===== config.mk =====
export PLATFORM = ihp-sg13g2
export DESIGN_NAME = program_ram_loader
export DESIGN_NICKNAME = d
export VERILOG_FILES = /design/src/rtl/program_ram_loader.sv
export SDC_FILE = /design/constraint.sdc
export NUM_CORES = 1
export LEC_CHECK = 0
export BUFFER_PORTS_ARGS = -buffer_cell sg13g2_buf_2
export CORE_UTILIZATION = 45
export DETAILED_ROUTE_END_ITERATION = 6
export GPL_TIMING_DRIVEN = 0
export MAX_ROUTING_LAYER = Metal4
export PLACE_DENSITY_LB_ADDON = 0.15
export SLEW_MARGIN = 25
export SYNTH_ARGS = -nofsm -noshare
export SYNTH_HDL_FRONTEND = slang
export SYNTH_SLANG_ARGS = --single-unit

===== constraint.sdc =====
create_clock -name clk -period 2.8 [get_ports clk]
set_input_delay 0.56 -clock clk [delete_from_list [all_inputs] [get_ports clk]]
set_output_delay 0.56 -clock clk [all_outputs]
set_load 0.02 [all_outputs]

===== src/rtl/program_ram_loader.sv =====
// program_ram_loader
//   Writable program store. This block is the writer end of the CPU
//   instruction-fetch interface. A valid/ready stream of 4-bit opcodes is
//   written sequentially into an internal nibble RAM. The CPU reads that RAM
//   through a combinational address-in / opcode-out port, the same port it
//   uses for a program ROM. Every load first clears the whole memory to
//   FILL_OPCODE. The CPU is held while a clear or a load is in progress.
//
// Parameters
//   ADDR_WIDTH   program address width; DEPTH = 2**ADDR_WIDTH nibbles
//   FILL_OPCODE  value written on clear and driven while the CPU is held
//
// Ports
//   clk           system clock, rising edge
//   reset         synchronous, active-high reset
//   loadStartIn   request a new load (sampled only in IDLE)
//   dataValidIn   loader stream: opcode valid
//   dataIn        loader stream: opcode nibble
//   dataLastIn    loader stream: final nibble marker
//   dataReadyOut  loader stream: ready (high only in LOAD)
//   addressIn     CPU fetch address
//   dataOut       CPU fetch opcode (combinational)
//   cpuHoldOut    CPU must stall / stay in reset
//   loadBusyOut   clear or load in progress
//   loadDoneOut   one-cycle pulse when a load completes
//   wordCountOut  nibbles accepted in the last load
//   checksumOut   XOR of accepted nibbles (only with PROGRAM_LOADER_CHECKSUM_EN)
//
// Optional feature macro: PROGRAM_LOADER_CHECKSUM_EN

module program_ram_loader #(
  parameter int         ADDR_WIDTH  = 8,
  parameter logic [3:0] FILL_OPCODE = 4'b0111
) (
  input  logic                  clk,
  input  logic                  reset,
  input  logic                  loadStartIn,
  input  logic                  dataValidIn,
  input  logic [3:0]            dataIn,
  input  logic                  dataLastIn,
  output logic                  dataReadyOut,
  input  logic [ADDR_WIDTH-1:0] addressIn,
  output logic [3:0]            dataOut,
  output logic                  cpuHoldOut,
  output logic                  loadBusyOut,
  output logic                  loadDoneOut,
  output logic [ADDR_WIDTH:0]   wordCountOut
`ifdef PROGRAM_LOADER_CHECKSUM_EN
  ,
  output logic [3:0]            checksumOut
`endif
);

  localparam int DEPTH = 1 << ADDR_WIDTH;

  typedef enum logic [1:0] {
    ST_CLEAR,
    ST_IDLE,
    ST_LOAD,
    ST_DONE
  } state_e;

  state_e                state_q, state_d;
  logic [ADDR_WIDTH-1:0] clearPtr_q, clearPtr_d;
  logic [ADDR_WIDTH-1:0] writePtr_q, writePtr_d;
  logic [ADDR_WIDTH:0]   wordCount_q, wordCount_d;
  logic                  loadPending_q, loadPending_d;

  logic [3:0]            mem_q [DEPTH];

  logic                  accept;
  logic                  memWe;
  logic [ADDR_WIDTH-1:0] memWaddr;
  logic [3:0]            memWdata;

  // Reset masks the handshake so that a beat presented in the reset cycle is
  // neither written nor counted.
  assign dataReadyOut = (state_q == ST_LOAD) && !reset;
  assign accept       = dataReadyOut && dataValidIn;

  assign cpuHoldOut   = reset || (state_q != ST_IDLE);
  assign loadBusyOut  = reset || (state_q == ST_CLEAR) || (state_q == ST_LOAD);
  assign loadDoneOut  = (state_q == ST_DONE) && !reset;
  assign wordCountOut = wordCount_q;

  // The hold masks the read, so a fetch can never see a location that is
  // being written in the same cycle.
  assign dataOut = cpuHoldOut ? FILL_OPCODE : mem_q[addressIn];

  // Single RAM write port shared by the clear sweep and the load stream.
  always_comb begin
    memWe    = 1'b0;
    memWaddr = clearPtr_q;
    memWdata = FILL_OPCODE;
    if (!reset) begin
      if (state_q == ST_CLEAR) begin
        memWe = 1'b1;
      end else if (accept) begin
        memWe    = 1'b1;
        memWaddr = writePtr_q;
        memWdata = dataIn;
      end
    end
  end

  always_ff @(posedge clk) begin
    if (memWe) begin
      mem_q[memWaddr] <= memWdata;
    end
  end

  // Next-state logic. loadPending remembers whether the current clear was
  // started by a load request (continue into LOAD) or by reset (go to IDLE).
  always_comb begin
    state_d       = state_q;
    clearPtr_d    = clearPtr_q;
    writePtr_d    = writePtr_q;
    wordCount_d   = wordCount_q;
    loadPending_d = loadPending_q;
    unique case (state_q)
      ST_CLEAR: begin
        clearPtr_d = clearPtr_q + 1'b1;
        if (&clearPtr_q) begin
          state_d       = loadPending_q ? ST_LOAD : ST_IDLE;
          loadPending_d = 1'b0;
        end
      end
      ST_IDLE: begin
        if (loadStartIn) begin
          state_d       = ST_CLEAR;
          loadPending_d = 1'b1;
          clearPtr_d    = '0;
          writePtr_d    = '0;
          wordCount_d   = '0;
        end
      end
      ST_LOAD: begin
        if (accept) begin
          writePtr_d  = writePtr_q + 1'b1;
          wordCount_d = wordCount_q + 1'b1;
          // A full memory ends the load even without a last marker.
          if (dataLastIn || (&writePtr_q)) begin
            state_d = ST_DONE;
          end
        end
      end
      ST_DONE: begin
        state_d = ST_IDLE;
      end
      default: begin
        state_d = ST_CLEAR;
      end
    endcase
  end

  always_ff @(posedge clk) begin
    if (reset) begin
      state_q       <= ST_CLEAR;
      clearPtr_q    <= '0;
      writePtr_q    <= '0;
      wordCount_q   <= '0;
      loadPending_q <= 1'b0;
    end else begin
      state_q       <= state_d;
      clearPtr_q    <= clearPtr_d;
      writePtr_q    <= writePtr_d;
      wordCount_q   <= wordCount_d;
      loadPending_q <= loadPending_d;
    end
  end

`ifdef PROGRAM_LOADER_CHECKSUM_EN
  logic [3:0] checksum_q, checksum_d;

  // Running XOR of accepted nibbles, restarted by an accepted load request.
  always_comb begin
    checksum_d = checksum_q;
    if ((state_q == ST_IDLE) && loadStartIn) begin
      checksum_d = '0;
    end else if (accept) begin
      checksum_d = checksum_q ^ dataIn;
    end
  end

  always_ff @(posedge clk) begin
    if (reset) begin
      checksum_q <= '0;
    end else begin
      checksum_q <= checksum_d;
    end
  end

  assign checksumOut = checksum_q;
`else
  // Checksum tracking is not built in this configuration.
`endif

endmodule


**After elaboration in Yosys (flattened, before gate mapping)**

Memory sizes are Yosys's and may differ from the RTL's.
Index checks and enable logic that the tools add are counted.

- Reductions and logical operators: 17
- Eq/ne operators: 8
- Add/subtract/negate cells: 3
- Muxes and demuxes: 28

Operators by type and width:

| cell | count |
|---|---|
| 8-bit 2-to-1 mux | 5 |
| 8-bit case mux with 2 select lines | 2 |
| 9-bit 2-to-1 mux | 2 |
| 9-bit case mux with 2 select lines | 1 |
| 8-bit by 1-bit adder with 8-bit output, second input constant | 2 |
| 4-bit 2-to-1 mux | 4 |
| 8-bit AND reduction | 2 |
| 2-bit 2-to-1 mux | 5 |
| 9-bit by 1-bit adder with 9-bit output, second input constant | 1 |
| 2-bit case mux with 4 select lines | 1 |
| 1-bit 2-to-1 mux | 7 |
| 2-bit by 1-bit inequality test with 1-bit output, second input constant | 3 |
| 3-bit AND reduction | 2 |
| 2-bit equality test, second input constant | 2 |
| 1-bit logical OR | 4 |
| 2-bit inequality test, second input constant | 2 |
| 4-bit AND reduction | 1 |
| 2-bit nonzero test | 2 |
| 1-bit logical AND | 3 |
| 2-bit by 1-bit equality test with 1-bit output, second input constant | 1 |
| 2-bit zero test | 1 |
| 1-bit case mux with 2 select lines | 1 |
| 2-bit AND reduction | 1 |
| 1-bit zero test | 1 |

- Memories: 1
- Bits in registers: 28
- Memory bits (writable): 1024

Memories:

| name | words | width | read ports | clocked after memory_dff | wr ports | line | source |
|---|---|---|---|---|---|---|---|
| mem_q | 256 | 4 | 1 | 0 | 1 | 69 | `logic [3:0] mem_q [DEPTH];` |

**Depth between registers and ports, before layout**

- Depth in word-level cells: 8
- Depth in mapped cells: 17
- Gate-level depth less buffers: 8

**Worst setup path before layout**

No wires, ideal clock.

- Kind: input to output
- Start point: input port addressIn[2]
- End point: output port dataOut[2]
- Slack: 304 ps
- Arrival: 1936 ps
- Stages: 10
- Path buffers: 4
- Cells stage by stage: buf_2 buf_4 buf_4 buf_2 o21ai_1 a221oi_1 a221oi_1 nor2b_1 nand4_1 a221oi_1

- Longest elaborated chain between the ends: 2

RTL lines:

| item | line | source |
|---|---|---|
| start, declared | 42 | `input logic [ADDR_WIDTH-1:0] addressIn,` |
| memory 256 x 4 bit | - |  |
| 4-bit 2-to-1 mux | 88 | `assign dataOut = cpuHoldOut ? FILL_OPCODE : mem_q[addressIn];` |
| end, declared | 43 | `output logic [3:0] dataOut,` |

No other way between the ends.

**Final worst setup path**

- Start point: input port addressIn[4]
- End point: output port dataOut[2]

Same word-level chain as after synthesis.

==> out/qor.txt <==
vias in the first global route: 36200
Seq/Total Area, Yosys: 54.66%
first-pass GRT wire length: 363400 um
Hold-fix buffers, CTS: 0
via count: 34670
Clock Power Share: 39.4%
Pwr per Cell Area: 315.6 nW/um^2
FP Rows: 120
failing checks: fanout limit, setup timing
Area Growth Syn to Fin: 24.25%
H-tree depth: 5
core footprint: 207500 um^2
Worst Setup Path Type: input port to primary output
NetSw: 5.988 mW
cts bufs inserted: 181
CTS Buffer Depth: 4
CTS tree: built
Hold Crit Class: flip-flop to flip-flop
CTS Sinks: 1052
R2R setup slack: 150 ps
pins over their fanout limit: 2
Comb pwr share: 5.1%
crit path max fanout: 8
main combinational cell family by area after synthesis: multiplexers
CP Cell Sequence: buf_2 > buf_4 > buf_1 > buf_4 > nor2_1 > a22oi_1 > nand2_1 > a21oi_1 > nand2_1 > o21ai_1 > a221oi_1 > buf_2
post-synthesis simple-gate area fraction: 5.413%
HPWL after detailed placement: 207300 um
# setup viols final: 4
post-synthesis compound-gate area fraction: 2.381%
Pre-antenna DRT Iters: 6
CTS root buffer: buf_16
# Taps: 0
Static Leak: 6575 nW
Sw Ratio: 16.20%
antenna violations before repair: 5
VDD IR-drop max: 11290 uV
largest net degree at the start of global routing: 17
Max-Cap Viols: 0
post-route cell area: 117200 um^2
slack of the critical path: -666.5 ps
effective utilization at floorplan: 45.44%
crit-path max cell delay: 570 ps
Tcrit/Tclk final: 123.8%
DP Cell Count: 5104
worst skew pair latency: 430 ps
status: finished with violations
DRC Markers: 0
grt ovf: 0
Layout Cells excl Fill: 5365
final hold violations: 0
Filler Cells Inserted: 10240
crit end category: primary output
placed inst area: 103900 um^2
element type at the critical path start: input port
unrepaired setup endpoints after global routing: true
Initial DRC Count: 2194
Avg Cell Area, Syn: 24.87 um^2
Slew Viols, Final: 0
GPL Wtd Cong: 0.6385
worst-case clock skew: 17.33 ps
synth warn: 1
multiplexer share of the synthesized area: 30.80%
Layout Nets: 5373
Die ar.: 242800 um^2
gr usage total: 19.55%
XOR/XNOR Fraction of Synth Area: 0%
Slew @ Worst Pin: 655.9 ps
Routed WL per cell: 50.70 um
DIE HEIGHT: 492.8 um
Worst path slowest cell: a221oi_1
Slew HR: 73.84%
Top Ports: 34
sequential fraction of design power: 55.6%
Die X: 492.8 um
Port Buffer Count: 23
Max Clk Rate: 0.2885 GHz
FF+latch count, synth: 1052
Internal: 30.97 mW
Worst EP arrival: 2910 ps
share of layout cells above drive strength 1: 14.72%
Worst-path clk slew: 20 ps
Post-Route Utilization: 56.46%
routed wire length: 272000 um
Via-to-Cell Ratio: 6.462
Synth Cell Area: 94290 um^2
Post-Syn Instances: 3792
DRT antenna net count: 0
Crit path required time: 2240 ps
Synth cell types: 35
Final min period: 3466 ps
## cells by family after synthesis
| kind of cell | count (synthesis) |
|---|---|
| mux | 1321 |
| flops | 1052 |
| buf+inv | 617 |
| simple gates | 584 |
| compound gates | 217 |
| other cells | 1 |
## through the flow
step	total power, mW	hold slack, ps	setup WS [ps]	TNS [ps]
6_report	36.97	314.1	-666.5	-2232
5_1_grt	37.55	321.3	-656.1	-2369
4_1_cts	36.83	307.1	-520.4	-1935
3_5_place_dp	22.21	309.0	-2909	-364690
3_3_place_gp	22.11	307.8	-1690	-6139
2_1_floorplan	21.60	296.9	304.2	0
## sequential cells by signal, summed over array words and instances, names as in the netlist
signal and cells:
mem_q 1024, wordCountOut 9, clearPtr_q 8, writePtr_q 8, state_q 2, loadPending_q 1
## cells in the mapped netlist (all sizes together)
cell type / count / area (um^2)
o21ai: 61 / 553.4
a21o: 5 / 63.50
nor3: 27 / 252.2
nand2: 83 / 616.9
nand2b: 46 / 422.8
mux2: 1067 / 19360
nor2: 84 / 613.3
a221oi: 19 / 275.8
or2: 265 / 2404
and3: 6 / 76.20
buf: 602 / 6278
nand4: 6 / 65.32
or3: 1 / 12.70
mux4: 254 / 9678
nand3: 19 / 172.4
a21oi: 45 / 408.2
tiehi: 1 / 7.258
nand3b: 7 / 88.91
dfrbpq: 1052 / 51540
and4: 1 / 14.52
and2: 19 / 174.2
nor4: 1 / 10.89
nor2b: 19 / 179.6
a22oi: 87 / 943.8
inv: 15 / 81.65
## critical path, delay by kind of cell
| family | cells | cell delay [ps] |
|---|---|---|
| compound gates | 4 | 930 |
| buf+inv | 5 | 900 |
| simple gates | 3 | 530 |
## area by class of cell
cell class / count / area (um^2) / area share, %
inverter: 15 / 94.35 / 0.08053
tie: 1052 / 7635 / 6.517
clock buffer: 185 / 8392 / 7.163
buffer: 600 / 7893 / 6.737
timing repair buffer: 332 / 5044 / 4.305
antenna: 6 / 32.66 / 0.02788
multi-input combinational: 2122 / 36520 / 31.17
clock inverter: 1 / 10.89 / 0.009292
sequential: 1052 / 51540 / 43.99
## per-layer routing
layer	vias to the layer above	part of all wire (%)	wire (um)	GRT usage, %
Metal1	16600	-	-	-
Metal2	16960	47	127800	31.58
Metal3	1112	48	131000	24.87
Metal4	0	4.8	13180	0.9446
Metal5	-	0	0	-
## path summary, 6_finish.rpt
check	start	to	cells past startpoint
setup / recovery	addressIn[4]	dataOut[2]	12
hold / removal	mem_q[135][3]	mem_q[135][3]	1
setup reg to reg	state_q[1]	mem_q[46][0]	17
hold reg to reg	mem_q[135][3]	mem_q[135][3]	1
## what timing repair did
item	4_1_cts	5_1_grt
endpoints found under the hold margin	0	0
endpoints found under the setup margin	670	733
setup buffers	59	12
pin swaps	33	17
resized for setup	497	48
## power by group through the flow
stage | logic [mW] | registers (mW) | clock network, mW
floorplan | 0.927 | 20.7 | 0
global placement | 1.42 | 20.7 | 0
detailed placement | 1.52 | 20.7 | 0
CTS | 1.80 | 20.5 | 14.5
global route | 1.95 | 20.5 | 15.0
finish | 1.88 | 20.5 | 14.6
## placed cells by master, fill, tap and decap left out, types with 7 or more instances in the layout
cell	netlist	routed
nor2_2	1	11
nor3_1	26	23
nand2_1	79	69
buf_1	236	375
buf_8	21	88
a22oi_1	87	87
and2_1	18	16
o21ai_1	61	61
tiehi	1	1052
or2_1	265	265
inv_1	15	12
a221oi_1	19	19
nor2b_1	17	16
mux4_1	254	254
nand2b_1	45	45
buf_4	146	187
dfrbpq_1	1052	1052
nand3b_1	7	7
mux2_1	1067	1064
nor2_1	83	73
a21oi_1	45	41
nand3_1	19	19
buf_2	195	203
buf_16	4	264
nand2_2	4	14
Power figures use the tool's default switching activity.
